**src/rtl/dmem_arb_pkg.sv**
```systemverilog
// Shared types for the data-memory arbiter.
// Port ids, arbitration modes and the memory request bundle.
package dmem_arb_pkg;

    typedef enum logic {
        PORT_C = 1'b0,
        PORT_D = 1'b1
    } port_e;

    localparam int ARB_RR   = 0;
    localparam int ARB_PRIO = 1;

    typedef struct packed {
        logic        we;
        logic [3:0]  be;
        logic [31:0] addr;
        logic [31:0] wdata;
    } mem_req_t;

    // In range, and not a write that would touch no bytes.
    function automatic logic req_legal(
        input mem_req_t    r,
        input logic [31:0] words
    );
        return ({2'b00, r.addr[31:2]} < words)
            && !(r.we && r.be == 4'b0000);
    endfunction

endpackage

```
**src/rtl/dmem_arb_arb2_core.sv**
```systemverilog
// Two-way grant logic: round-robin, or C-priority with a
// starvation counter that eventually forces D through.
module arb2_core
    import dmem_arb_pkg::*;
#(
    parameter int ARB_MODE = ARB_RR,
    parameter int MAX_WAIT = 4
) (
    input  logic clk,
    input  logic rst_n,
    input  logic c_req,
    input  logic d_req,
    output logic c_gnt,
    output logic d_gnt
);

    localparam int WW =
        (MAX_WAIT < 1) ? 1 : $clog2(MAX_WAIT + 1);
    localparam logic [WW-1:0] WMAX = WW'(MAX_WAIT);

    port_e         last_grant;
    logic [WW-1:0] wait_cnt;
    logic          d_wins;

    always_comb begin
        if (ARB_MODE == ARB_PRIO) begin
            d_wins = (wait_cnt == WMAX);
        end else begin
            d_wins = (last_grant == PORT_C);
        end
    end

    always_comb begin
        c_gnt = 1'b0;
        d_gnt = 1'b0;
        unique case (1'b1)
            c_req && !d_req: c_gnt = 1'b1;
            d_req && !c_req: d_gnt = 1'b1;
            c_req && d_req: begin
                d_gnt = d_wins;
                c_gnt = !d_wins;
            end
            default: ;
        endcase
    end

    always_ff @(posedge clk or negedge rst_n) begin
        if (!rst_n) begin
            last_grant <= PORT_D;
            wait_cnt   <= '0;
        end else begin
            if (c_gnt) begin
                last_grant <= PORT_C;
            end else if (d_gnt) begin
                last_grant <= PORT_D;
            end
            // Counts consecutive cycles D is left waiting.
            if (ARB_MODE != ARB_PRIO || !d_req || d_gnt) begin
                wait_cnt <= '0;
            end else if (wait_cnt != WMAX) begin
                wait_cnt <= wait_cnt + 1'b1;
            end
        end
    end

endmodule

```
**src/rtl/dmem_arbiter.sv**
```systemverilog
// Shares the single-port data memory between the core (C) and
// a DMA/debug master (D); one access per cycle.
module dmem_arbiter
    import dmem_arb_pkg::*;
#(
    parameter int ARB_MODE   = ARB_RR,
    parameter int MAX_WAIT   = 4,
    parameter int ADDR_WORDS = 256
) (
    input  logic        clk,
    input  logic        rst_n,
    input  logic        c_req,
    input  logic        c_we,
    input  logic [3:0]  c_be,
    input  logic [31:0] c_addr,
    input  logic [31:0] c_wdata,
    output logic        c_gnt,
    output logic        c_rvalid,
    output logic [31:0] c_rdata,
    output logic        c_err,
    input  logic        d_req,
    input  logic        d_we,
    input  logic [3:0]  d_be,
    input  logic [31:0] d_addr,
    input  logic [31:0] d_wdata,
    output logic        d_gnt,
    output logic        d_rvalid,
    output logic [31:0] d_rdata,
    output logic        d_err,
    output logic        mem_we,
    output logic [3:0]  mem_be,
    output logic [31:0] mem_addr,
    output logic [31:0] mem_wd,
    input  logic [31:0] mem_rd
);

    mem_req_t creq;
    mem_req_t dreq;
    mem_req_t sel;
    logic     c_req_q;
    logic     d_req_q;
    logic     any_gnt;
    logic     legal;

    assign creq = '{we: c_we, be: c_be,
                    addr: c_addr, wdata: c_wdata};
    assign dreq = '{we: d_we, be: d_be,
                    addr: d_addr, wdata: d_wdata};

    // No grants while reset is held.
    assign c_req_q = c_req & rst_n;
    assign d_req_q = d_req & rst_n;

    arb2_core #(
        .ARB_MODE(ARB_MODE),
        .MAX_WAIT(MAX_WAIT)
    ) u_core (
        .clk  (clk),
        .rst_n(rst_n),
        .c_req(c_req_q),
        .d_req(d_req_q),
        .c_gnt(c_gnt),
        .d_gnt(d_gnt)
    );

    always_comb begin
        sel = '0;
        unique case (1'b1)
            c_gnt:   sel = creq;
            d_gnt:   sel = dreq;
            default: ;
        endcase
    end

    assign any_gnt  = c_gnt | d_gnt;
    assign legal    = req_legal(sel, 32'(ADDR_WORDS));
    assign mem_we   = any_gnt & sel.we & legal;
    assign mem_be   = (any_gnt && legal) ? sel.be : 4'h0;
    assign mem_addr = sel.addr;
    assign mem_wd   = sel.wdata;

    assign c_rdata = mem_rd;
    assign d_rdata = mem_rd;

    always_ff @(posedge clk or negedge rst_n) begin
        if (!rst_n) begin
            c_rvalid <= 1'b0;
            c_err    <= 1'b0;
            d_rvalid <= 1'b0;
            d_err    <= 1'b0;
        end else begin
            c_rvalid <= c_gnt & legal & ~sel.we;
            c_err    <= c_gnt & ~legal;
            d_rvalid <= d_gnt & legal & ~sel.we;
            d_err    <= d_gnt & ~legal;
        end
    end

endmodule

```
**config.mk**
```make
export PLATFORM = asap7
export DESIGN_NAME = dmem_arbiter
export DESIGN_NICKNAME = d
export VERILOG_FILES = /design/src/rtl/dmem_arb_pkg.sv /design/src/rtl/dmem_arb_arb2_core.sv /design/src/rtl/dmem_arbiter.sv
export SDC_FILE = /design/constraint.sdc
export NUM_CORES = 1
export LEC_CHECK = 0
export CELL_PAD_IN_SITES_DETAIL_PLACEMENT = 1
export CELL_PAD_IN_SITES_GLOBAL_PLACEMENT = 2
export CORE_MARGIN = 1
export CORE_UTILIZATION = 27
export CORNER = TC
export CTS_CLUSTER_DIAMETER = 8
export DETAILED_ROUTE_END_ITERATION = 10
export DONT_BUFFER_PORTS = 1
export PLACE_DENSITY = 0.87
export REMOVE_ABC_BUFFERS = 1
export SYNTH_ARGS = -nofsm -noshare
export SYNTH_HDL_FRONTEND = slang
export SYNTH_SLANG_ARGS = --single-unit
```
**constraint.sdc**
```tcl
# times in ps, capacitances in fF
create_clock -name clk -period 325 [get_ports clk]
set_input_delay 48.75 -clock clk [delete_from_list [all_inputs] [get_ports clk]]
set_output_delay 48.75 -clock clk [all_outputs]
set_load 0.5 [all_outputs]
```
[Yosys cells after proc, flatten, opt, wreduce, memory -nomap -nowiden]
Index checks and enable logic that the tools add are counted.
Cells by class
  $lt $le $gt $ge: 1
  reduce and logical (&&, ||, !) cells: 11
  bitwise logic cells: 14
  multiplexer cells: 6
Operators with widths (count)
  69-bit one-hot mux with 2 select lines: 1
  30-bit by 9-bit < comparator with 1-bit output (second input constant): 1
  1-bit AND: 10
  1-bit logical AND: 6
  4-bit logical NOT: 1
  4-bit two-way mux: 1
  1-bit one-hot mux with 2 select lines: 2
  1-bit logical NOT: 3
  1-bit NOT: 3
  1-bit two-way mux: 2
  2-bit nonzero test: 1
  1-bit bitwise OR: 1
Storage, ports and cells
  register bits: 5
  logic and storage cells: 37
  output and inout port bits: 139
  bits of input ports: 174

[Longest topological paths before layout]
Gate-level depths: netlist (run 1).
  depth in word-level cells: 11
  depth in mapped cells: 10
  depth with buffers taken out: 7

[By module]
A second synthesis (run 1) with hierarchy kept.
Unflattened totals
  cell total of the unflattened synthesis: 211
  area total of the unflattened synthesis: 23.386 µm²
By module, submodules not included
  dmem_arbiter: instances 1, cells an instance 203, area an instance 22.424 µm²
  arb2_core: instances 1, cells an instance 8, area an instance 0.962 µm²

[Least setup slack after synthesis (run 1)]
Ideal clock, no wire load.
  kind: register to output
  from: register u_core.last_grant
  to: output mem_be[0]
  setup slack: -35.2 ps
  required time: 276.2 ps
  arrival: 311.5 ps
  stages on the path, launching flop included: 10
  buffers on the path: 3
  cells stage by stage: DFFASRHQNx1 NAND2x2 AND2x4 BUFx6f AO32x1 BUFx3 OR4x1 OR3x1 BUFx6f NOR3x1
On the way
  elaborated cells on any way between the ends: 12
RTL lines
  start, declared: line dmem_arb_arb2_core.sv:21  | port_e last_grant;
  start signal, assigned: line dmem_arb_arb2_core.sv:49  | last_grant <= PORT_D;
  start signal, assigned: line dmem_arb_arb2_core.sv:53  | last_grant <= PORT_C;
  start signal, assigned: line dmem_arb_arb2_core.sv:55  | last_grant <= PORT_D;
  1-bit NOT: line dmem_arb_arb2_core.sv:29  | d_wins = (last_grant == PORT_C);
  1-bit one-hot mux with 2 select lines: line dmem_arb_arb2_core.sv:36  | unique case (1'b1)
  69-bit one-hot mux with 2 select lines *: line dmem_arbiter.sv:68  | unique case (1'b1)
  net mem_addr[19]: line dmem_arbiter.sv:32  | output logic [31:0] mem_addr,
  30-bit by 9-bit < comparator with 1-bit output *: line dmem_arb_pkg.sv:25  | return ({2'b00, r.addr[31:2]} < words)
  1-bit logical AND *: line dmem_arb_pkg.sv:26  | && !(r.we && r.be == 4'b0000);
  1-bit logical AND *: line dmem_arbiter.sv:78  | assign mem_be = (any_gnt && legal) ? sel.be : 4'h0;
  4-bit two-way mux *: line dmem_arbiter.sv:78
  end, declared: line dmem_arbiter.sv:31  | output logic [3:0] mem_be,
Mark *: on every way through the listed nets, which the timed path passes. The rest lies on a longest branch.

[Final worst setup path (run 1)]
  from: register u_core.last_grant
  to: output mem_be[0]
On the way
  longest elaborated chain between the ends: 9
  elaborated cells on any way between the ends: 12
Ends and longest elaborated chain (line)
  branches (longest 8 deep; another with 30-bit by 9-bit < comparator with 1-bit output)
  4-bit two-way mux *: dmem_arbiter.sv:78
Mark *: on every way between the ends.

==> results of run 1 <==
-- layout make-up --
cell class,count,area (sq um),share of cell area [%]
tap,80,2.33,6.84
tie,5,0.219,0.642
inverter,19,0.962,2.82
timing repair buffer,64,6.52,19.1
multi-input combinational,179,21.8,63.9
sequential,5,1.90,5.56
clock buffer,4,0.379,1.11
-- worst max-delay path, delay by kind of cell (launching register included) --
kind          cells  cell delay (ps)
simple gates      6              146
buf+inv           4               84
flops             1               70
-- Yosys cell counts, drive strengths merged --
cell / count
NAND3: 17
DFFASRHQN: 5
TIEHI: 1
NOR3: 5
OR3: 1
AO21: 1
OA21: 4
AO32: 52
AOI22: 3
AND4: 3
OA211: 1
NAND2: 19
OAI21: 2
INV: 19
AO211: 13
AND3: 3
BUF: 103
OR4: 6
AND2: 44
AND5: 5
-- layer usage --
metal | vias up | GRT usage (%) | share of wire, %
M6 | 2 | 6.95 | 7.2
M4 | 216 | 9.57 | 21
M3 | 326 | 13.4 | 34
M7 | - | 0 | 0
M5 | 63 | 3.43 | 11
M2 | 1403 | 14.4 | 26
M1 | 984 | - | -
-- power by group through the flow --
stage,logic [uW],clock network (uW),registers (uW)
2_1_floorplan,62.1,0,14.2
3_3_place_gp,95.3,0,14.0
3_5_place_dp,96.6,0,14.1
4_1_cts,106,27.4,13.9
5_1_grt,111,28.5,13.9
6_report,106,27.6,13.8
-- kinds of logic (layout without fill, tap and decap cells) --
| family | count (synthesis) | after routing |
|---|---|---|
| flip-flops | 5 | 5 |
| buffers and inverters | 122 | 87 |
| AO/OA/AOI/OAI | 76 | 76 |
| other | 1 | 5 |
| AND/OR/NAND/NOR | 103 | 103 |
-- registers in the layout, summed over array words and instances (netlist names) --
| name | flops |
|---|---|
| c_err | 1 |
| c_rvalid | 1 |
| d_err | 1 |
| d_rvalid | 1 |
| u_core.last_grant | 1 |
-- through the flow --
step           util [%]  instances  setup slack, ps  power [uW]
6_report           29.1        356            -74.6         148
3_5_place_dp       27.0        339            -29.2         111
4_1_cts            28.9        354            -73.3         148
5_1_grt            29.1        356            -82.6         154
2_1_floorplan         -        208            -53.4        76.3
3_3_place_gp       27.0        339            -23.2         109
-- final timing paths --
| kind | endpoint | slack [ps] | cells after the start |
|---|---|---|---|
| setup / recovery | mem_be[0] | -75 | 10 |
| setup reg to reg | c_err$_DFF_PN0_ | 3 | 10 |
| hold / removal | c_rvalid$_DFF_PN0_ | 13 | 1 |
| max in group asynchronous | u_core.last_grant$_DFFE_PN1P_ | 283 | 1 |
| hold reg to reg | u_core.last_grant$_DFFE_PN1P_ | 130 | 4 |
| min in group clk | u_core.last_grant$_DFFE_PN1P_ | 17 | 2 |
-- timing repair --
item                       in CTS  in global routing
setup endpoints to repair      48                 51
pin swaps                      21                  2
hold endpoints to repair        5                  0
cloned                          5                  0
setup buffers                   5                  2
hold buffers                    1                  0
gates resized for setup        27                  2
==> flow_summary.yaml, run 1 <==
detailed_routing:
  routed_via_density: 8.41
  routed_wl_um: 1360
  m4WireLength_um: 293
  initialDrtViolationCount: 63
  drtPass1Iterations: 4
  drt_drc_violations_left: 0
  route.vias.total: 2994
  wl_m3_um: 459
  avgRoutedWirePerCell_um: 3.83
  drtAntennaViolNets: 0
  m2Wirelength_um: 356
finish:
  layout-drive-gt1-share_pct: 52.2
  nets: 451
  areaGrowthSynthToFinish_pct: 6.27
  num_antenna_cells: 0
  commonest_cells_after_routing_fill_and_taps_aside: "AO32x1_ASAP7_75t_R, BUFx3_ASAP7_75t_R, AND2x2_ASAP7_75t_R"
  layout.cells.most_common: "AO32x1_ASAP7_75t_R"
  final_area_sq_um: 34.1
  nFillCells: 674
clocking:
  clock_sinks: 5
  path_clk_slew_ps: 12
  clock_tree_buffer_depth: 2
  clockRootBuffer: "BUFx4_ASAP7_75t_R"
  cts_made_buffers: 3
  cts_max_level: 1
  insertion_delay_ps: 45
  tritoncts_clock_tree: "built"
critical_path:
  setup.worst_path.end_class: "output port"
  arr_time_crit_path_ps: 351
  crit_path_max_fanout: 8
  required_ps: 276
  worst-setup-path-type: "flop to output port"
  regToRegStartpoint: "u_core.last_grant$_DFFE_PN1P_"
  startpoint: "u_core.last_grant$_DFFE_PN1P_"
  crit_path_max_incr_delay_ps: 70
  critPathSlowestCell: "DFFASRHQNx1_ASAP7_75t_R"
  cp-start-kind: "flop"
  timing.critical_path.cells: "BUFx3, NAND2x2, BUFx6f, NAND3x1, AND2x2, INVx2, OR4x1, OR4x1, BUFx6f, NOR3x1"
pwr:
  max-vdd-ir-drop_mv: 1.57
  power.density_mw_per_mm2: 4330
  power.switching_uw: 57.6
  p_comb_share_pct: 72.0
  swShare_pct: 39.0
  p_clk_share_pct: 18.7
  internal_power_uw: 90.1
  standby_leakage_power_uw: 0.0290
  sequentialPowerShare_pct: 9.4
place:
  place.gp.congestion: 0.543
  post_dp_cell_area_sq_um: 31.6
  portBuffers: 0
  dpl.hpwl_um: 1120
logic_synthesis:
  synth_xor_xnor_area_share_pct: 0
  synth.distinct_cells: 26
  synth_area_sq_um: 32.1
  syn_area_per_cell_sq_um: 0.104
  post_synth_fa_ha_maj_area_fraction_pct: 0
  yosys.area.top_type_share_pct: 20.7
  synth_comb_area_leader: "simple AND/OR/NAND/NOR gates"
  cell_types_occupying_the_most_area_after_synthesis: "BUFx2_ASAP7_75t_R, AO32x1_ASAP7_75t_R, AND2x2_ASAP7_75t_R, AO211x2_ASAP7_75t_R, NAND3x1_ASAP7_75t_R"
  flip_flop_and_latch_count_after_synthesis: 5
  synth_top_cell_by_area: "BUFx2_ASAP7_75t_R"
  synth-simple-area-share_pct: 34.3
  synth.yosys.seq_area_share_pct: 5.91
  yosys_warnings: 1
  syn_inst: 307
  synthesized_area_fraction_occupied_by_ao_oa_aoi_and_oai_cells_pct: 32.4
sta:
  setup_viol: 48
  fmax_mhz: 2500
  rsz0062_at_grt: "true"
  layout_worst_path_cycle_share_pct: 123
  final_period_minus_worst_setup_slack_ps: 400
  timing_worst_slew_pin_value_ps: 71.2
  finalHoldWorstSlack_ps: 12.6
  tns_ps: -1287
  timing.slew.headroom_pct: 77.7
  layout_setup_ws_ps: -74.6
  worst_clock_skew_ps: 1.84
  slew_violations: 0
  hold_violations: 0
die:
  initial_core_util_pct: 27.4
  fp.dieArea_sq_um: 166
  row_count: 40
  die_x_um: 12.9
  die_y_um: 12.9
  core_area_sq_um: 117
  io_pins: 313
global_routing:
  grt.overflow.total: 0
  pin_count_of_the_biggest_net_entering_global_routing: 103
  globalRouteTotalUtil_pct: 8.89
  grt_pass1_vias: 3063
  grt_first_pass_wirelength_um: 1810
status:
  outcome: "finished with violations"
  violations: "setup timing"
run:
  max_cap_viol_count: 0
worst_hold_path:
  worst_hold_path_type: "input port to asynchronous set/reset pin"
(Power assumes the default switching activity.)
==> run 2: changes to the inputs <==
CELL_PAD_IN_SITES_DETAIL_PLACEMENT = default   (was 1)
CELL_PAD_IN_SITES_GLOBAL_PLACEMENT = default   (was 2)
CORE_AREA = 1 1 9.7 9.9   (was default)
CORE_MARGIN = default   (was 1)
CORE_UTILIZATION = default   (was 27)
DIE_AREA = 0 0 10.7 10.9   (was default)
PLACE_DENSITY = default   (was 0.87)
PLACE_DENSITY_LB_ADDON = 0.12   (was default)
==> flow_summary.yaml, run 2 (synthesis results as in run 1) <==
status:
  outcome: "finished with violations"
  violations: "setup timing"
critical_path:
  worstReg2RegEnd: "c_err$_DFF_PN0_"
  crit_path_max_incr_delay_ps: 65
  reg2reg_slack_ps: -9
  cp.buffers_inverters: 3
  worstRegToRegCells: 10
  critical_path.top_delay_family: "simple AND/OR/NAND/NOR gates"
  startpoint: "u_core.last_grant$_DFFE_PN1P_"
  worst-setup-path-type: "flop to output port"
  arr_time_crit_path_ps: 332
  timing.critical_path.cells: "BUFx3, NAND2x2, BUFx6f, BUFx6f, AND3x1, OAI21x1, AND5x1, OR3x2, NOR3x1"
  regToRegStartpoint: "u_core.last_grant$_DFFE_PN1P_"
  crit_path_max_fanout: 7
  setup.worst_path.end_class: "output port"
  critPathSlowestCell: "DFFASRHQNx1_ASAP7_75t_R"
  cpMostUsedCell: "BUFx6f_ASAP7_75t_R"
  cp-start-kind: "flop"
  required_ps: 276
detailed_routing:
  routed_via_density: 8.65
  drtAntennaViolNets: 0
  route.vias.total: 3046
  routed_wl_um: 1260
  avgRoutedWirePerCell_um: 3.57
  drt_drc_violations_left: 0
  drtPass1Iterations: 4
  initialDrtViolationCount: 96
place:
  portBuffers: 0
  dpl.hpwl_um: 985
  preCtsSetupSlack_ps: -29.1
  place.gp.congestion: 0.563
global_routing:
  globalRouteTotalUtil_pct: 11.5
  grt.overflow.total: 0
  pin_count_of_the_biggest_net_entering_global_routing: 103
  grt_first_pass_wirelength_um: 1670
  grt_pass1_vias: 2874
sta:
  timing.slew.headroom_pct: 69.0
  rsz0062_at_grt: "true"
  hold_violations: 0
  timing_worst_slew_pin_value_ps: 99.1
  layout_setup_ws_ps: -56.1
  worst_clock_skew_ps: 2.48
  final_period_minus_worst_setup_slack_ps: 381
  slew_violations: 0
  setup_viol: 51
  layout_worst_path_cycle_share_pct: 117
  fmax_mhz: 2620
finish:
  commonest_cells_after_routing_fill_and_taps_aside: "BUFx3_ASAP7_75t_R, AO32x1_ASAP7_75t_R, AND2x2_ASAP7_75t_R"
  layout-drive-gt1-share_pct: 53.5
  utilization_pct: 45.9
  num_antenna_cells: 0
  nets: 463
  areaGrowthSynthToFinish_pct: 6.91
  layout.cells.most_common: "BUFx3_ASAP7_75t_R"
clocking:
  clock_tree_buffer_depth: 2
  clock_sinks: 5
  cts_made_buffers: 3
  clockRootBuffer: "BUFx2_ASAP7_75t_R"
  cts_max_level: 1
  insertion_delay_ps: 36
  path_clk_slew_ps: 14
  tritoncts_clock_tree: "built"
die:
  initial_core_util_pct: 43.0
  die_y_um: 10.9
  fp.dieArea_sq_um: 117
  io_pins: 313
  die_x_um: 10.7
  row_count: 32
  core_area_sq_um: 74.6
worst_hold_path:
  worst_hold_path_type: "input port to asynchronous set/reset pin"
pwr:
  max-vdd-ir-drop_mv: 0.985
  standby_leakage_power_uw: 0.0298
  power.density_mw_per_mm2: 4240
run:
  max_cap_viol_count: 0
## run 2: worst reg2reg max path, stage by stage (launching register included)
cell and delay (ps):
DFFASRHQNx1_ASAP7_75t_R 63, BUFx3_ASAP7_75t_R 27, NAND2x2_ASAP7_75t_R 14, BUFx6f_ASAP7_75t_R 24, NAND3x1_ASAP7_75t_R 18, AND2x2_ASAP7_75t_R 25
INVx2_ASAP7_75t_R 8, OR4x1_ASAP7_75t_R 35, OR4x2_ASAP7_75t_R 61, BUFx3_ASAP7_75t_R 29, OA21x2_ASAP7_75t_R 23
## run 2: worst max path at each step
stage,to,depth (start not counted)
final,mem_be[3],9
after global routing,mem_be[3],9
after CTS,mem_be[3],9
after detailed placement,mem_be[2],8
after global placement,mem_be[2],8
after floorplan,mem_be[2],5
## run 2: final cells by class
type | instances | area, sq um
inverter | 19 | 0.948
timing repair buffer | 75 | 7.54
sequential | 5 | 1.90
tie | 5 | 0.219
fill | 406 | 40.4
multi-input combinational | 180 | 21.5
clock buffer | 4 | 0.292
tap | 64 | 1.87
## run 2: where the power goes
group / switching, uW / internal, uW / leakage, uW
registers: 0.533 / 13.0 / 0.000766
clock network: 7.82 / 12.3 / 0.000273
logic: 48.3 / 63.3 / 0.0288
total: 56.7 / 88.7 / 0.0298
## run 2: per-layer routing
layer,GRT usage (%),wire [um],up-vias
M4,12.6,297,211
M7,0,0,-
M1,-,-,1012
M3,13.9,351,353
M2,21.5,379,1410
M5,7.64,166,54
M6,6.26,59,6
## run 2: per-stage QoR
| stage | total power [uW] | instance area, sq um | setup TNS, ps | cells | hold slack [ps] |
|---|---|---|---|---|---|
| after floorplan | 76.3 | 24.4 | -1261 | 208 | 22.1 |
| after global placement | 111 | 31.6 | -145 | 329 | 31.3 |
| after detailed placement | 111 | 31.6 | -174 | 329 | 30.4 |
| after CTS | 140 | 33.2 | -628 | 345 | 16.3 |
| after global routing | 152 | 34.3 | -1431 | 352 | 18.1 |
| final | 145 | 34.3 | -982 | 352 | 23.4 |
## run 2: timing repair
action,CTS,global route
hold buffers,1,0
gates resized for setup,13,15
hold endpoints to repair,5,0
pin swaps,69,19
gates cloned,2,6
setup buffers,10,1
setup endpoints to repair,9,51
==> run 3: changes to the inputs <==
CORE_AREA = 1 1 9.9 10.1   (was 1 1 9.7 9.9)
DIE_AREA = 0 0 10.9 11.1   (was 0 0 10.7 10.9)
==> flow_summary.yaml, run 3 (synthesis results as in run 1) <==
global_routing:
  grt_first_pass_wirelength_um: 1650
  globalRouteTotalUtil_pct: 11.0
  grt_pass1_vias: 2863
  pin_count_of_the_biggest_net_entering_global_routing: 103
  globalRoutem4Util_pct: 12.5
  groute.layer.m3.usage_pct: 13.4
  grtUsagem2_pct: 19.8
  busiest_layer: "M2"
  grt.overflow.total: 0
detailed_routing:
  drt_drc_violations_left: 0
  routed_via_density: 8.61
  route.vias.total: 2978
  avgRoutedWirePerCell_um: 3.63
  initialDrtViolationCount: 58
  drtPass1Iterations: 5
  routed_wl_um: 1260
  drtAntennaViolNets: 0
finish:
  layout-drive-gt1-share_pct: 53.2
  multi_input_area_sq_um: 21.9
  nets: 455
  regArea_sq_um: 1.90
  areaGrowthSynthToFinish_pct: 7.14
  commonest_cells_after_routing_fill_and_taps_aside: "AO32x1_ASAP7_75t_R, BUFx3_ASAP7_75t_R, AND2x2_ASAP7_75t_R"
  nFillCells: 436
  num_antenna_cells: 0
  layout.cells.most_common: "AO32x1_ASAP7_75t_R"
place:
  portBuffers: 0
  place.gp.congestion: 0.558
  dpl.hpwl_um: 994
  preCtsSetupSlack_ps: -28.1
sta:
  setup_viol: 51
  rsz0062_at_grt: "true"
  timing.slew.headroom_pct: 73.6
  fmax_mhz: 2610
  timing_worst_slew_pin_value_ps: 84.5
  worst_clock_skew_ps: 2.23
  hold_violations: 0
  layout_worst_path_cycle_share_pct: 118
  layout_setup_ws_ps: -58.3
  tns_ps: -1053
  slew_violations: 0
  final_period_minus_worst_setup_slack_ps: 383
clocking:
  path_clk_slew_ps: 14
  clock_tree_buffer_depth: 2
  tritoncts_clock_tree: "built"
  cts_made_buffers: 3
  cts_max_level: 1
  clock_sinks: 5
  clockRootBuffer: "BUFx2_ASAP7_75t_R"
  insertion_delay_ps: 36
die:
  io_pins: 313
  die_x_um: 10.9
  fp.dieArea_sq_um: 121
  row_count: 33
  initial_core_util_pct: 40.7
  core_area_sq_um: 78.9
  die_y_um: 11.1
pwr:
  power.switching_uw: 56.4
  internal_power_uw: 87.8
  swShare_pct: 39.1
  p_comb_share_pct: 76.2
  max-vdd-ir-drop_mv: 0.887
  power_total_uw: 144
  power.density_mw_per_mm2: 4200
  p_clk_share_pct: 14.1
  sequentialPowerShare_pct: 9.7
  standby_leakage_power_uw: 0.0306
critical_path:
  worst-setup-path-type: "flop to output port"
  arr_time_crit_path_ps: 335
  cp-start-kind: "flop"
  crit_path_max_fanout: 7
  required_ps: 276
  setup.worst_path.end_class: "output port"
run:
  max_cap_viol_count: 0
worst_hold_path:
  worst_hold_path_type: "input port to flop"
status:
  outcome: "finished with violations"
  violations: "setup timing"
==> run 3: changes by cell type in the layout (fill, tap and decap cells not counted) <==
cell                change
AND2x2_ASAP7_75t_R      -7
BUFx3_ASAP7_75t_R      -10
AND3x2_ASAP7_75t_R      -1
BUFx6f_ASAP7_75t_R      +6
OA21x2_ASAP7_75t_R      -1
BUFx10_ASAP7_75t_R      -1
AND3x4_ASAP7_75t_R      +1
INVx1_ASAP7_75t_R       -3
BUFx4f_ASAP7_75t_R      -2
INVx2_ASAP7_75t_R       +3
AND2x4_ASAP7_75t_R      +7
==> run 3: what timing repair did <==
| action | in CTS | in global routing |
|---|---|---|
| setup buffers | 4 | 4 |
| endpoints found under the hold margin | 5 | 0 |
| hold buffers | 1 | 0 |
| setup endpoints to repair | 51 | 51 |
| pin swaps | 9 | 32 |
| cloned | 1 | 6 |
| gates resized for setup | 22 | 25 |
==> run 3: path summary, 6_finish.rpt <==
kind                       cells past startpoint                          start                       endpoint  slack (ps)
min                                            2                          d_req  u_core.last_grant$_DFFE_PN1P_          25
min in group asynchronous                      1                          rst_n                c_err$_DFF_PN0_          29
max                                            8  u_core.last_grant$_DFFE_PN1P_                      mem_be[2]         -58
min reg2reg                                    4  u_core.last_grant$_DFFE_PN1P_  u_core.last_grant$_DFFE_PN1P_         133
max reg2reg                                    9  u_core.last_grant$_DFFE_PN1P_                d_err$_DFF_PN0_         -12
max in group asynchronous                      1                          rst_n  u_core.last_grant$_DFFE_PN1P_         264
==> run 3: layout make-up <==
class	count	share of cell area, %
tap	66	5.60
inverter	19	2.89
sequential	5	5.52
timing repair buffer	68	20.7
tie	5	0.636
clock buffer	4	0.849
multi-input combinational	179	63.9
==> run 3: routing by layer <==
| layer | vias up | wire, um |
|---|---|---|
| M1 | 994 | - |
| M2 | 1364 | 371 |
| M3 | 350 | 350 |
| M4 | 216 | 292 |
| M5 | 48 | 159 |
| M6 | 6 | 78 |
| M7 | - | 2 |
==> run 3: stage by stage <==
stage          utilization, %  hold WS [ps]  instances  area, sq um
4_1_cts                  41.3          14.7        336         32.6
5_1_grt                  43.6          21.0        346         34.4
6_report                 43.6          24.8        346         34.4
3_3_place_gp             39.6          30.4        327         31.2
3_5_place_dp             39.6          31.3        327         31.2
2_1_floorplan               -          22.1        208         24.4
==> run 3: critical path, cell delays in order (launching register included) <==
cell and delay [ps]:
DFFASRHQNx1_ASAP7_75t_R 77, INVx2_ASAP7_75t_R 21, BUFx6f_ASAP7_75t_R 24, AO211x2_ASAP7_75t_R 28, AND2x4_ASAP7_75t_R 19, INVx2_ASAP7_75t_R 7
OR4x1_ASAP7_75t_R 38, OR4x2_ASAP7_75t_R 61, NOR3x1_ASAP7_75t_R 18
==> run 3: power by group through the flow <==
stage | Clock, uW | Sequential [uW] | Combinational (uW)
5_1_grt | 21.9 | 14.1 | 115
4_1_cts | 20.5 | 14.0 | 102
6_report | 20.3 | 14.0 | 110
3_3_place_gp | 0 | 14.2 | 95.3
3_5_place_dp | 0 | 14.3 | 94.9
2_1_floorplan | 0 | 14.2 | 62.1
